$ cat src/rtl/sync_fifo_param.sv
// sync_fifo_param
// Parametrised single-clock FIFO. It has full, almost-full and almost-empty
// flags, an occupancy count, and one-cycle overflow/underflow pulses. The
// output can run in one of two modes:
//   - show-ahead: the head entry is always presented on fifo_out;
//   - registered: fifo_out is loaded on an accepted read.
//
// Ports
//   clk               rising-edge clock
//   rst               synchronous active-high reset
//   write, fifo_in    push request and push data
//   read              pop request
//   fifo_out          read data (the head entry, or the last popped entry)
//   fifo_empty        count == 0
//   fifo_full         count == FIFO_DEPTH
//   fifo_almost_full  count >= AFULL_THRESH
//   fifo_almost_empty count <= AEMPTY_THRESH
//   fifo_count        current occupancy
//   overflow          one-cycle pulse when a write is dropped
//   underflow         one-cycle pulse when a read is dropped
module sync_fifo_param #(
  parameter int FIFO_WIDTH    = 32,
  parameter int FIFO_DEPTH    = 4,
  parameter int AFULL_THRESH  = FIFO_DEPTH - 1,
  parameter int AEMPTY_THRESH = 1,
  parameter bit SHOW_AHEAD    = 1'b1,
  localparam int CW           = $clog2(FIFO_DEPTH + 1)
) (
  input  logic                  clk,
  input  logic                  rst,
  input  logic                  write,
  input  logic [FIFO_WIDTH-1:0] fifo_in,
  input  logic                  read,
  output logic [FIFO_WIDTH-1:0] fifo_out,
  output logic                  fifo_empty,
  output logic                  fifo_full,
  output logic                  fifo_almost_full,
  output logic                  fifo_almost_empty,
  output logic [CW-1:0]         fifo_count,
  output logic                  overflow,
  output logic                  underflow
);

  localparam int PW = $clog2(FIFO_DEPTH);
  localparam logic [PW-1:0] LAST_PTR = PW'(FIFO_DEPTH - 1);
  localparam logic [CW-1:0] FULL_CNT = CW'(FIFO_DEPTH);

  logic [FIFO_WIDTH-1:0] mem_q [FIFO_DEPTH];

  logic [PW-1:0] wr_ptr_q, wr_ptr_d;
  logic [PW-1:0] rd_ptr_q, rd_ptr_d;
  logic [CW-1:0] count_q, count_d;
  logic          empty_q, full_q, afull_q, aempty_q;
  logic          overflow_q, underflow_q;
  logic          wr_acc, rd_acc;

  // A write into a full FIFO is still accepted when the head leaves on the
  // same edge: the slot being vacated is the one wr_ptr points at.
  always_comb begin
    rd_acc   = read & ~empty_q;
    wr_acc   = write & (~full_q | rd_acc);
    wr_ptr_d = wr_ptr_q;
    rd_ptr_d = rd_ptr_q;
    if (wr_acc) wr_ptr_d = (wr_ptr_q == LAST_PTR) ? '0 : wr_ptr_q + 1'b1;
    if (rd_acc) rd_ptr_d = (rd_ptr_q == LAST_PTR) ? '0 : rd_ptr_q + 1'b1;
    count_d  = count_q + CW'(wr_acc) - CW'(rd_acc);
  end

  // The flags are derived from count_d, so they line up with fifo_count.
  always_ff @(posedge clk) begin
    if (rst) begin
      wr_ptr_q    <= '0;
      rd_ptr_q    <= '0;
      count_q     <= '0;
      empty_q     <= 1'b1;
      full_q      <= 1'b0;
      afull_q     <= (AFULL_THRESH == 0);
      aempty_q    <= 1'b1;
      overflow_q  <= 1'b0;
      underflow_q <= 1'b0;
    end else begin
      wr_ptr_q    <= wr_ptr_d;
      rd_ptr_q    <= rd_ptr_d;
      count_q     <= count_d;
      empty_q     <= (count_d == '0);
      full_q      <= (count_d == FULL_CNT);
      afull_q     <= (int'(count_d) >= AFULL_THRESH);
      aempty_q    <= (int'(count_d) <= AEMPTY_THRESH);
      overflow_q  <= write & ~wr_acc;
      underflow_q <= read & ~rd_acc;
    end
  end

  // Storage is not reset. A write in the same cycle as reset is suppressed.
  always_ff @(posedge clk) begin
    if (!rst && wr_acc) mem_q[wr_ptr_q] <= fifo_in;
  end

  if (SHOW_AHEAD) begin : g_show_ahead
    assign fifo_out = mem_q[rd_ptr_q];
  end else begin : g_reg_out
    logic [FIFO_WIDTH-1:0] dout_q;
    // Both the read and a same-edge write into the slot being vacated happen
    // at the clock edge, so the read takes the old head value.
    always_ff @(posedge clk) begin
      if (rst)         dout_q <= '0;
      else if (rd_acc) dout_q <= mem_q[rd_ptr_q];
    end
    assign fifo_out = dout_q;
  end

  assign fifo_empty        = empty_q;
  assign fifo_full         = full_q;
  assign fifo_almost_full  = afull_q;
  assign fifo_almost_empty = aempty_q;
  assign fifo_count        = count_q;
  assign overflow          = overflow_q;
  assign underflow         = underflow_q;

endmodule

$ cat config.mk
export PLATFORM = asap7
export DESIGN_NAME = sync_fifo_param
export DESIGN_NICKNAME = d
export VERILOG_FILES = /design/src/rtl/sync_fifo_param.sv
export SDC_FILE = /design/constraint.sdc
export NUM_CORES = 1
export LEC_CHECK = 0
export BUFFER_PORTS_ARGS = -buffer_cell BUFx4_ASAP7_75t_R
export CORE_AREA = 2 2 15.3 15.5
export CORNER = TC
export DETAILED_ROUTE_END_ITERATION = 16
export DIE_AREA = 0 0 17.3 17.5
export PLACE_DENSITY = 0.76
export SETUP_SLACK_MARGIN = 20.0
export SLEW_MARGIN = 0
export SYNTH_ARGS = -nofsm -noshare
export SYNTH_HDL_FRONTEND = slang
export SYNTH_SLANG_ARGS = --single-unit
$ cat constraint.sdc
# times in ps, capacitances in fF
create_clock -name clk -period 640 [get_ports clk]
set_input_delay 96 -clock clk [delete_from_list [all_inputs] [get_ports clk]]
set_output_delay 96 -clock clk [all_outputs]
set_load 2 [all_outputs]
After elaboration in Yosys (flattened, before gate mapping). Memory sizes are Yosys's and may differ from the RTL's. A register that Yosys moved wholly into a read port is not among the register bits. Index checks and enable logic that the tools add are counted.

Equality and inequality tests: 3. Reductions and logical operators: 3. Order comparisons: 2. Muxes and demuxes: 6. Bitwise gates (word level): 9. $add $sub $neg: 4.

Operator list (count): 2-bit 2-to-1 mux (4); 2-bit by 1-bit adder with 2-bit output (second input constant) (2); 1-bit bitwise AND (4); 2-bit == test (second input constant) (2); 1-bit inverter (4); 3-bit by 1-bit adder with 3-bit output (1); 3-bit == test (second input constant) (1); 3-bit by 2-bit >= comparator with 1-bit output (second input constant) (1); 3-bit by 1-bit less-or-equal comparator with 1-bit output (second input constant) (1); 3-bit zero test (1); 3-bit by 1-bit subtractor with 3-bit output (1); 1-bit 2-to-1 mux (2); 1-bit logical AND (1); 1-bit zero test (1); 1-bit bitwise OR (1).

RAM bits: 128. Output and inout bits: 41. Input port bits: 36. Register bits: 13. Memories kept: 1.

Memories: mem_q (depth 4, width 32, read ports 1, clocked after Yosys merged registers in 1, wr ports 1, line 48) `logic [FIFO_WIDTH-1:0] mem_q [FIFO_DEPTH];`.

Depth between registers and ports, before layout. Gate-level depths: netlist of run 1.

Word-level depth: 7. Gate-level depth with buffers: 8. Gate-level depth less buffers: 8.

Least setup slack after synthesis of run 1. No wires, ideal clock.

Path kind: input -> register. From: input port write. To: register full_q, in the netlist fifo_full. Stages on the path: 8. Slack: 293.1 ps. Path buffers: 1. Arrival: 326.3 ps. Required time: 619.4 ps. Library setup time: 20.6 ps. Cell sequence: BUFx2 -> OR2x2 -> AO21x1 -> FAx1 -> XNOR2x2 -> XNOR2x2 -> NOR2x1 -> AND4x1.

Word-level cells in the longest chain between the ends: 4.

Ends and longest elaborated chain: from (decl) (line 31) `input logic write,`; 1-bit bitwise AND (line 61) `wr_acc = write & (~full_q | rd_acc);`; 3-bit by 1-bit adder with 3-bit output (line 66) `count_d = count_q + CW'(wr_acc) - CW'(rd_acc);`; 3-bit by 1-bit subtractor with 3-bit output (line 66); 3-bit == test (line 86) `full_q <= (count_d == FULL_CNT);`; to (signal assigned) (line 86); to (decl) (line 53) `logic empty_q, full_q, afull_q, aempty_q;`.

No other way between the ends. A chain may end at the register's enable or synchronous reset.

==> run_results.csv, run 1 <==
group,metric,value,unit
clock_network,clk_latency,84,ps
sta,period_share,86.7,%
detailed_routing,drc,0,
sta,drv_slew,0,
min_path,hold_path.class,"input port to register",
critical_path,worstSetupStartpointType,"register",
critical_path,crit_path_end_kind,"output port",
power_and_ir_drop,pwr-share-clk,17.7,%
detailed_routing,vias_per_cell,6.61,
detailed_routing,wl_m3,749,µm
sta,finalCriticalPeriod,555,ps
clock_network,cts_tree,"done",
power_and_ir_drop,p_sw,0.397,mW
sta,layout_setup_ws,84.9,ps
sta,skew,5.68,ps
run_status,status,"finished clean",
synthesis,yosysUniqueCellTypes,27,
floorplan,core.rowCount,49,
synthesis,syn-num-nets,767,
critical_path,crit_required,544,ps
floorplan,die_area,303,µm²
synthesis,synth_top_area_cell,"DFFHQNx1",
power_and_ir_drop,pwr-share-comb,37.5,%
critical_path,critPathMaxFanout,104,
clock_network,h-tree-depth,4,
sta,relSlewSlack,18.9,%
power_and_ir_drop,p_int,0.946,mW
detailed_routing,vias,5910,
clock_network,clock_sinks,143,
detailed_routing,ant_nets,0,
min_path,hold_depth,2,
grt,grt_max_degree,105,
detailed_routing,wl_m4,151,µm
synthesis,avgSynthCellArea,0.130,µm²
detailed_routing,wl_per_cell,1.81,µm
synthesis,yosysMostFrequentCell,"NOR2x1",
power_and_ir_drop,irDropWorstVdd,0.00316,V
floorplan,core_area,175,µm²
floorplan,die_h,17.5,µm
critical_path,worstPathArrival,459,ps
sta,setup_viol,0,
placement,dp_hpwl,1090,µm
detailed_routing,postRouteWirelength,1620,µm
sta,finalHoldViolations,0,
synthesis,ys_top_cells_by_count,"NOR2x1, DFFHQNx1, AO21x1",
synthesis,seq_area_frac_synth,44.1,%
sta,setup_tns,0,ps
floorplan,io-pin-count,77,
clock_network,root_buffer,"BUFx4",
sta,worstMarginPinSlew,259,ps
floorplan,die_x,17.3,µm
run,maxCapViolCount,0,
floorplan,initial_core_util,54.0,%
synthesis,netlist.area_leader.share,44.1,%
clock_network,numCtsBuffers,17,
power_and_ir_drop,power_density,12900,nW/µm²
clock_network,post_cts_resized,0,
clock_network,hold_buffers,0,
grt,gr-usage-all-layers,6.63,%
cells_and_area,finalNetCount,820,
power_and_ir_drop,switching_share,29.5,%
grt,grt_overflow,0,
placement,pre_cts_ws,201,ps
detailed_routing,wl_m2,656,µm
detailed_routing,drt_iter0_markers,102,
grt,grt_pass1_wl,2650,µm
clock_network,cts_setup_buffers,0,
grt,first_global_vias,5583,
sta,rsz0062_at_grt,"false",
detailed_routing,firstDrtPassIters,3,
placement,numPortBuffers,76,
synthesis,synth_seq_cells,143,
critical_path,r2r_cells,5,
power_and_ir_drop,leakage,87.3,nW
synthesis,synthCells,730,
critical_path,path_class,"register to output port",
power_and_ir_drop,power_frac_seq,44.7,%
clock_network,cts_buffer_depth,2,
synthesis,yosysWarnings,1,
power_and_ir_drop,power,1.34,mW
sta,fmax,1800,MHz
synthesis,synthArstFlopShare,0,%
synthesis,synth_top_cells_by_area,"DFFHQNx1, NOR2x1, AO21x1",
synthesis,syn_area,94.6,µm²
cells_and_area,drive_gt1_share,27.5,%
clock_network,clk_pin_slew,15,ps
cells_and_area,antenna_cells,0,
synthesis,synthFlopType,"DFFHQNx1",
placement,gp_congestion,0.513,
cells_and_area,area_growth,10.5,%
[critical path: stages, from the launching register on]
cell	delay [ps]
DFFHQNx3	109
BUFx10	57
OA211x2	78
AO21x1	25
BUFx4	28
[layout make-up]
class	instances	area, µm²
tap	98	2.86
inverter	80	3.57
fill	886	70.6
clock inverter	3	0.248
multi-input combinational	457	42.9
sequential	143	41.7
timing repair buffer	84	8.57
clock buffer	29	4.59
[state kept, by name, summed over array words and instances (netlist names), named ones only]
signal	flops
wr_ptr_q	2
fifo_almost_empty	1
mem_q	128
fifo_empty	1
rd_ptr_q	2
overflow	1
underflow	1
fifo_count	3
fifo_almost_full	1
fifo_full	1
[cell usage in the layout, fill, tap and decap left out]
| cell type | n |
|---|---|
| NOR2x1 | 164 |
| DFFHQNx1 | 142 |
| AO21x1 | 140 |
| INVx1 | 78 |
| BUFx4 | 77 |
| AO21x2 | 57 |
| NAND2x1 | 34 |
| OA211x2 | 34 |
| BUFx10 | 18 |
| BUFx3 | 7 |
| AND3x1 | 6 |
| BUFx2 | 6 |
| BUFx4f | 5 |
| AND4x1 | 4 |
| OR3x1 | 3 |
| XNOR2x2 | 3 |
| OR2x2 | 2 |
| INVx5 | 2 |
| AND5x2 | 2 |
| INVx3 | 2 |
| INVx2 | 1 |
| NAND3x1 | 1 |
| NOR2x2 | 1 |
| AND2x2 | 1 |
| AOI21x1 | 1 |
| OAI21x1 | 1 |
| AO32x1 | 1 |
| NOR3x1 | 1 |
| FAx1 | 1 |
| DFFHQNx3 | 1 |
[path summary, 6_finish.rpt]
check	from	to	slack, ps
setup / recovery	register	fifo_out[17]	85
setup reg to reg	fifo_full	mem_q[2][26]	276
hold reg to reg	rd_ptr_q[0]	register	67
hold / removal	read	underflow	39
[power by group through the flow]
stage	Combinational, mW	Clock (mW)	Sequential (mW)
global placement	0.500	0	0.608
finish	0.504	0.238	0.601
floorplan	0.406	0	0.600
CTS	0.509	0.241	0.602
global route	0.532	0.250	0.609
detailed placement	0.506	0	0.610
[routing by layer]
layer	share of wire (%)	track usage, %
M5	3.9	2.14
M7	0	0
M2	40	14.4
M4	9.3	2.97
M3	46	12.9
M6	0	0
[metrics by stage]
stage	util (%)	cell area (µm²)	hold slack (ps)	instances
after global routing	59.7	104	33.2	894
after floorplan	-	94.6	66.1	730
final	59.7	104	38.8	894
after detailed placement	56.9	99.6	69.2	862
after CTS	59.7	104	36.7	894
after global placement	56.9	99.6	67.9	862
[kinds of logic after synthesis]
logic type / after synthesis / synth area share, %
compound gates: 234 / 23.7
xor+xnor: 3 / 0.509
fa+ha+maj: 1 / 0.216
buf+inv: 130 / 10.5
flops: 143 / 44.1
simple gates: 219 / 21.0
(Power assumes the default switching activity.)
==> run 2: changes to the inputs <==
--- a/config.mk
+++ b/config.mk
@@ -6,10 +6,10 @@
 export NUM_CORES = 1
 export LEC_CHECK = 0
 export BUFFER_PORTS_ARGS = -buffer_cell BUFx4_ASAP7_75t_R
-export CORE_AREA = 2 2 15.3 15.5
+export CORE_AREA = 2 2 17.3 13.7
 export CORNER = TC
 export DETAILED_ROUTE_END_ITERATION = 16
-export DIE_AREA = 0 0 17.3 17.5
+export DIE_AREA = 0 0 19.3 15.7
 export PLACE_DENSITY = 0.76
 export SETUP_SLACK_MARGIN = 20.0
 export SLEW_MARGIN = 0
==> run_results.csv, run 2 (synthesized netlist as in run 1, its figures left out) <==
group,metric,value,unit
run_status,status,"finished clean",
clock_network,cts_setup_buffers,0,
critical_path,cp_slowest_stage_delay,132,ps
min_path,hold_path.class,"input port to register",
sta,setup_tns,0,ps
cells_and_area,area_growth,10.5,%
detailed_routing,firstDrtPassIters,4,
power_and_ir_drop,p_sw,0.405,mW
cells_and_area,seq_area,41.7,µm²
clock_network,clk_latency,85,ps
detailed_routing,vias_per_cell,6.78,
sta,relSlewSlack,23.1,%
clock_network,root_buffer,"BUFx4",
critical_path,crit_required,544,ps
sta,worstMarginPinSlew,246,ps
clock_network,cts_tree,"done",
sta,fmax,1970,MHz
cells_and_area,largest_reg_flops,128,
cells_and_area,fin_util,60.5,%
sta,drv_slew,0,
detailed_routing,vias,5964,
power_and_ir_drop,irDropWorstVdd,0.00504,V
detailed_routing,drc,0,
clock_network,cts_buffer_depth,2,
detailed_routing,wl_m4,141,µm
sta,setup_viol,0,
critical_path,crit_path_end_kind,"output port",
sta,skew,6.48,ps
floorplan,core.rowCount,42,
power_and_ir_drop,leakage,88.1,nW
cells_and_area,most-common-layout-cells,"NOR2x1, DFFHQNx1, AO21x1, INVx1, BUFx4",
power_and_ir_drop,power_frac_seq,44.1,%
power_and_ir_drop,pwr-share-clk,19.1,%
sta,rsz0062_at_grt,"false",
clock_network,hold_buffers,0,
placement,numPortBuffers,76,
clock_network,h-tree-depth,4,
run,maxCapViolCount,0,
critical_path,cp_slowest_cell,"DFFHQNx3",
min_path,min_from,"read",
cells_and_area,regMostFlops,"mem_q",
clock_network,clock_sinks,143,
floorplan,core_area,173,µm²
grt,grt_pass1_wl,2680,µm
min_path,hold_depth,2,
cells_and_area,multi_input_area,42.9,µm²
cells_and_area,antenna_cells,0,
clock_network,post_cts_resized,0,
critical_path,worstSetupStartpointType,"register",
cells_and_area,fillers,868,
sta,period_share,79.3,%
floorplan,die_area,303,µm²
power_and_ir_drop,pwr-share-comb,36.8,%
detailed_routing,wl_m3,781,µm
sta,finalCriticalPeriod,507,ps
floorplan,die_x,19.3,µm
detailed_routing,wl_per_cell,1.85,µm
power_and_ir_drop,p_int,0.963,mW
critical_path,critPathMaxFanout,52,
critical_path,crit_chain,"BUFx6f -> NAND2x1 -> OA211x2 -> AO21x1 -> BUFx4",
sta,finalHoldViolations,0,
cells_and_area,final_common_cell,"NOR2x1",
cells_and_area,drive_gt1_share,27.5,%
clock_network,numCtsBuffers,17,
grt,grt_overflow,0,
placement,dp_hpwl,1100,µm
grt,gr-usage-all-layers,6.67,%
floorplan,die_h,15.7,µm
grt,first_global_vias,5635,
critical_path,r2r_start,"fifo_full",
critical_path,worstPathArrival,411,ps
detailed_routing,wl_m2,659,µm
floorplan,initial_core_util,54.8,%
critical_path,r2r_cells,5,
power_and_ir_drop,switching_share,29.6,%
critical_path,reg2reg_slack,283,ps
detailed_routing,drt_iter0_markers,151,
placement,gp_congestion,0.526,
detailed_routing,ant_nets,0,
clock_network,clk_pin_slew,15,ps
detailed_routing,postRouteWirelength,1630,µm
cells_and_area,finalNetCount,820,
floorplan,io-pin-count,77,
grt,grt_max_degree,66,
min_path,hold_end,"underflow",
critical_path,path_class,"register to output port",
power_and_ir_drop,power_density,13100,nW/µm²
critical_path,r2r-end,"mem_q[2][8]",
## run 2: metrics by stage
step | worst slack (ps) | instance area (µm²) | hold WS [ps] | cells | total power, mW
2_1_floorplan | 293 | 94.6 | 66.1 | 730 | 1.01
3_3_place_gp | 232 | 99.2 | 67.7 | 848 | 1.11
3_5_place_dp | 230 | 99.2 | 68.6 | 848 | 1.12
4_1_cts | 139 | 105 | 35.9 | 880 | 1.38
5_1_grt | 117 | 105 | 32.1 | 880 | 1.42
6_report | 133 | 105 | 37.8 | 880 | 1.37
## run 2: power by group through the flow
stage	clock network (mW)	logic, mW	registers, mW
2_1_floorplan	0	0.406	0.600
3_3_place_gp	0	0.498	0.610
3_5_place_dp	0	0.504	0.613
4_1_cts	0.265	0.508	0.604
5_1_grt	0.274	0.531	0.611
6_report	0.262	0.503	0.603
## run 2: final cells by class
cell class | instances | share of cell area, %
Tap cell | 84 | 2.34
Sequential cell | 143 | 39.9
Inverter | 80 | 3.42
Clock buffer | 25 | 4.63
Multi-Input combinational cell | 457 | 41.0
Clock inverter | 7 | 0.488
Timing Repair Buffer | 84 | 8.15
## run 2: layer usage
| metal | part of all wire, % | GRT usage, % | vias up |
|---|---|---|---|
| M1 | - | - | 2471 |
| M2 | 40 | 14.5 | 3155 |
| M3 | 48 | 13.2 | 281 |
| M4 | 8.6 | 2.88 | 57 |
| M5 | 2.9 | 1.90 | 0 |
| M6 | 0 | 0 | 0 |
| M7 | 0 | 0 | - |
## run 2: worst max path at each step
stage                     startpoint      endpoint  slack, ps  cells after the start
after floorplan                write     fifo_full        293                      8
after global placement      register  fifo_out[27]        232                      5
after detailed placement    register  fifo_out[30]        230                      5
after CTS                   register  fifo_out[30]        139                      5
after global routing        register   fifo_out[9]        117                      5
final                       register   fifo_out[9]        133                      5
## run 2: worst max-delay path, delay by kind of cell, from the launching register on
| kind | cells | cell delay (ps) |
|---|---|---|
| flip-flops | 1 | 132 |
| AO/OA/AOI/OAI | 2 | 63 |
| AND/OR/NAND/NOR | 1 | 16 |
| buffers and inverters | 2 | 90 |
==> run 3: changes to the inputs <==
--- a/config.mk
+++ b/config.mk
@@ -5,12 +5,13 @@
 export SDC_FILE = /design/constraint.sdc
 export NUM_CORES = 1
 export LEC_CHECK = 0
+export ABC_AREA = 1
 export BUFFER_PORTS_ARGS = -buffer_cell BUFx4_ASAP7_75t_R
-export CORE_AREA = 2 2 17.3 13.7
+export CORE_AREA = 2 2 18.8 14.8
 export CORNER = TC
 export DETAILED_ROUTE_END_ITERATION = 16
-export DIE_AREA = 0 0 19.3 15.7
-export PLACE_DENSITY = 0.76
+export DIE_AREA = 0 0 20.8 16.8
+export PLACE_DENSITY = 0.77
 export SETUP_SLACK_MARGIN = 20.0
 export SLEW_MARGIN = 0
 export SYNTH_ARGS = -nofsm -noshare
==> constraint.sdc (replaced) <==
# times in ps, capacitances in fF
create_clock -name clk -period 460 [get_ports clk]
set_input_delay 69 -clock clk [delete_from_list [all_inputs] [get_ports clk]]
set_output_delay 69 -clock clk [all_outputs]
set_load 2 [all_outputs]
==> run_results.csv, run 3 <==
group,metric,value,unit
run_status,status,"finished clean",
clock_network,hold_buffers,0,
synthesis,synth_seq_cells,143,
critical_path,worstSetupStartpointType,"register",
cells_and_area,antenna_cells,0,
sta,whs,11.2,ps
detailed_routing,wl_per_cell,2.05,µm
clock_network,cts_setup_buffers,0,
critical_path,crit_top_cell,"AO21x1",
grt,grt_pass1_wl,3220,µm
synthesis,synthArstFlopShare,0,%
floorplan,io-pin-count,77,
critical_path,critical-path-top-delay-family,"buffers and inverters",
placement,dp_hpwl,1290,µm
critical_path,cp_slowest_cell,"INVx1",
placement,dp_cells,935,
critical_path,crit_required,391,ps
synthesis,synth_xor_area_share,0.286,%
synthesis,synthFlopType,"DFFHQNx1",
critical_path,worstPathArrival,361,ps
floorplan,die_h,16.8,µm
critical_path,path_class,"register to output port",
detailed_routing,postRouteWirelength,1980,µm
synthesis,seq_area_frac_synth,37.2,%
power_and_ir_drop,irDropWorstVdd,0.00404,V
grt,grt_max_degree,69,
synthesis,synth_compound_area_share,22.6,%
synthesis,synth-simple-area-share,32.1,%
clock_network,root_buffer,"BUFx4",
synthesis,yosysUniqueCellTypes,28,
detailed_routing,drc,0,
detailed_routing,vias_per_cell,7.17,
sta,finalCriticalPeriod,430,ps
grt,gr-usage-all-layers,7.00,%
synthesis,syn-num-nets,857,
cells_and_area,largest_reg_flops,128,
synthesis,yosys.area_share.adder,0.182,%
clock_network,cts_tree,"done",
cells_and_area,fin_util,58.6,%
sta,period_share,93.4,%
power_and_ir_drop,power,2.02,mW
sta,drv_slew,0,
run,maxCapViolCount,0,
cells_and_area,finalNetCount,899,
synthesis,yosysMostFrequentCell,"AO21x1",
placement,gp_congestion,0.520,
sta,relSlewSlack,20.7,%
sta,skew,5.08,ps
synthesis,yosysWarnings,1,
clock_network,cts_buffer_depth,2,
critical_path,path_buf_inv,2,
sta,layout_setup_ws,30.5,ps
critical_path,cp_slowest_stage_delay,104,ps
critical_path,critPathMaxFanout,32,
synthesis,synth_top_area_cell,"DFFHQNx1",
sta,finalHoldViolations,0,
cells_and_area,final-instance-count-excl-fill,966,
clock_network,clk_latency,84,ps
sta,setup_viol,0,
detailed_routing,firstDrtPassIters,4,
clock_network,post_cts_resized,0,
placement,pre_cts_ws,111,ps
cells_and_area,final_common_cell,"AO21x1",
placement,post_dp_cell_area,116,µm²
synthesis,synthCells,820,
floorplan,initial_core_util,53.9,%
floorplan,die_area,349,µm²
detailed_routing,vias,6931,
critical_path,crit_chain,"INVx1 -> AO21x1 -> AO21x1 -> NAND2x1 -> BUFx4",
cells_and_area,area_growth,8.63,%
power_and_ir_drop,leakage,102,nW
clock_network,clk_pin_slew,15,ps
synthesis,netlist.area_leader.share,37.2,%
cells_and_area,drive_gt1_share,29.3,%
floorplan,core_area,208,µm²
detailed_routing,ant_nets,0,
synthesis,avgSynthCellArea,0.137,µm²
synthesis,synth_top_cells_by_area,"DFFHQNx1, AO21x1, NAND2x1",
synthesis,ys_top_cells_by_count,"AO21x1, NAND2x1, DFFHQNx1",
grt,grt_overflow,0,
synthesis,syn_area,112,µm²
critical_path,reg2reg_slack,131,ps
sta,worstMarginPinSlew,254,ps
cells_and_area,final_cell_area,122,µm²
floorplan,die_x,20.8,µm
floorplan,core.rowCount,46,
cells_and_area,fillers,1059,
critical_path,crit_path_end_kind,"output port",
cells_and_area,regMostFlops,"mem_q",
synthesis,synth_comb_area_leader,"simple AND/OR/NAND/NOR gates",
clock_network,numCtsBuffers,17,
sta,fmax,2330,MHz
grt,first_global_vias,6472,
clock_network,h-tree-depth,4,
min_path,hold_path.class,"input port to register",
detailed_routing,drt_iter0_markers,183,
placement,numPortBuffers,76,
sta,rsz0062_at_grt,"false",
power_and_ir_drop,power_density,16600,nW/µm²
clock_network,clock_sinks,143,
cells_and_area,most-common-layout-cells,"AO21x1, NAND2x1, DFFHQNx1, BUFx4, NAND3x1",
cells_and_area,multi_input_area,61.9,µm²
cells_and_area,seq_area,41.7,µm²
sta,setup_tns,0,ps
## run 3: path summary, 6_finish.rpt
check | start | to | cells past startpoint
hold reg to reg | mem_q[2][21] | mem_q[2][21] | 2
setup / recovery | register | fifo_out[3] | 5
setup reg to reg | fifo_empty | mem_q[0][8] | 5
hold / removal | rst | register | 2
## run 3: kinds of logic after synthesis
logic type	after synthesis
AOI/OAI and AO/OA	273
buffers and inverters	89
and+or+nand+nor	312
xor gates and xnor gates	2
DFF	143
adders and majority gates	1
## run 3: cell type report
type                            count  share of cell area [%]
Clock inverter                      1                  0.0598
Multi-Input combinational cell    588                    50.8
Inverter                           21                   0.826
Sequential cell                   143                    34.3
Clock buffer                       30                    4.33
Tap cell                           92                    2.20
Timing Repair Buffer               91                    7.54
## run 3: metal layers
metal	GRT usage (%)	part of all wire, %	routed length, µm
M2	17.1	43	842
M3	12.9	45	898
M4	2.60	9.6	190
M5	1.57	2.3	46
M6	0	0	0
M7	0	0	0
## run 3: power by group
group / switching [mW] / internal, mW
sequential: 0.0923 / 0.695
clock: 0.139 / 0.229
combinational: 0.412 / 0.451
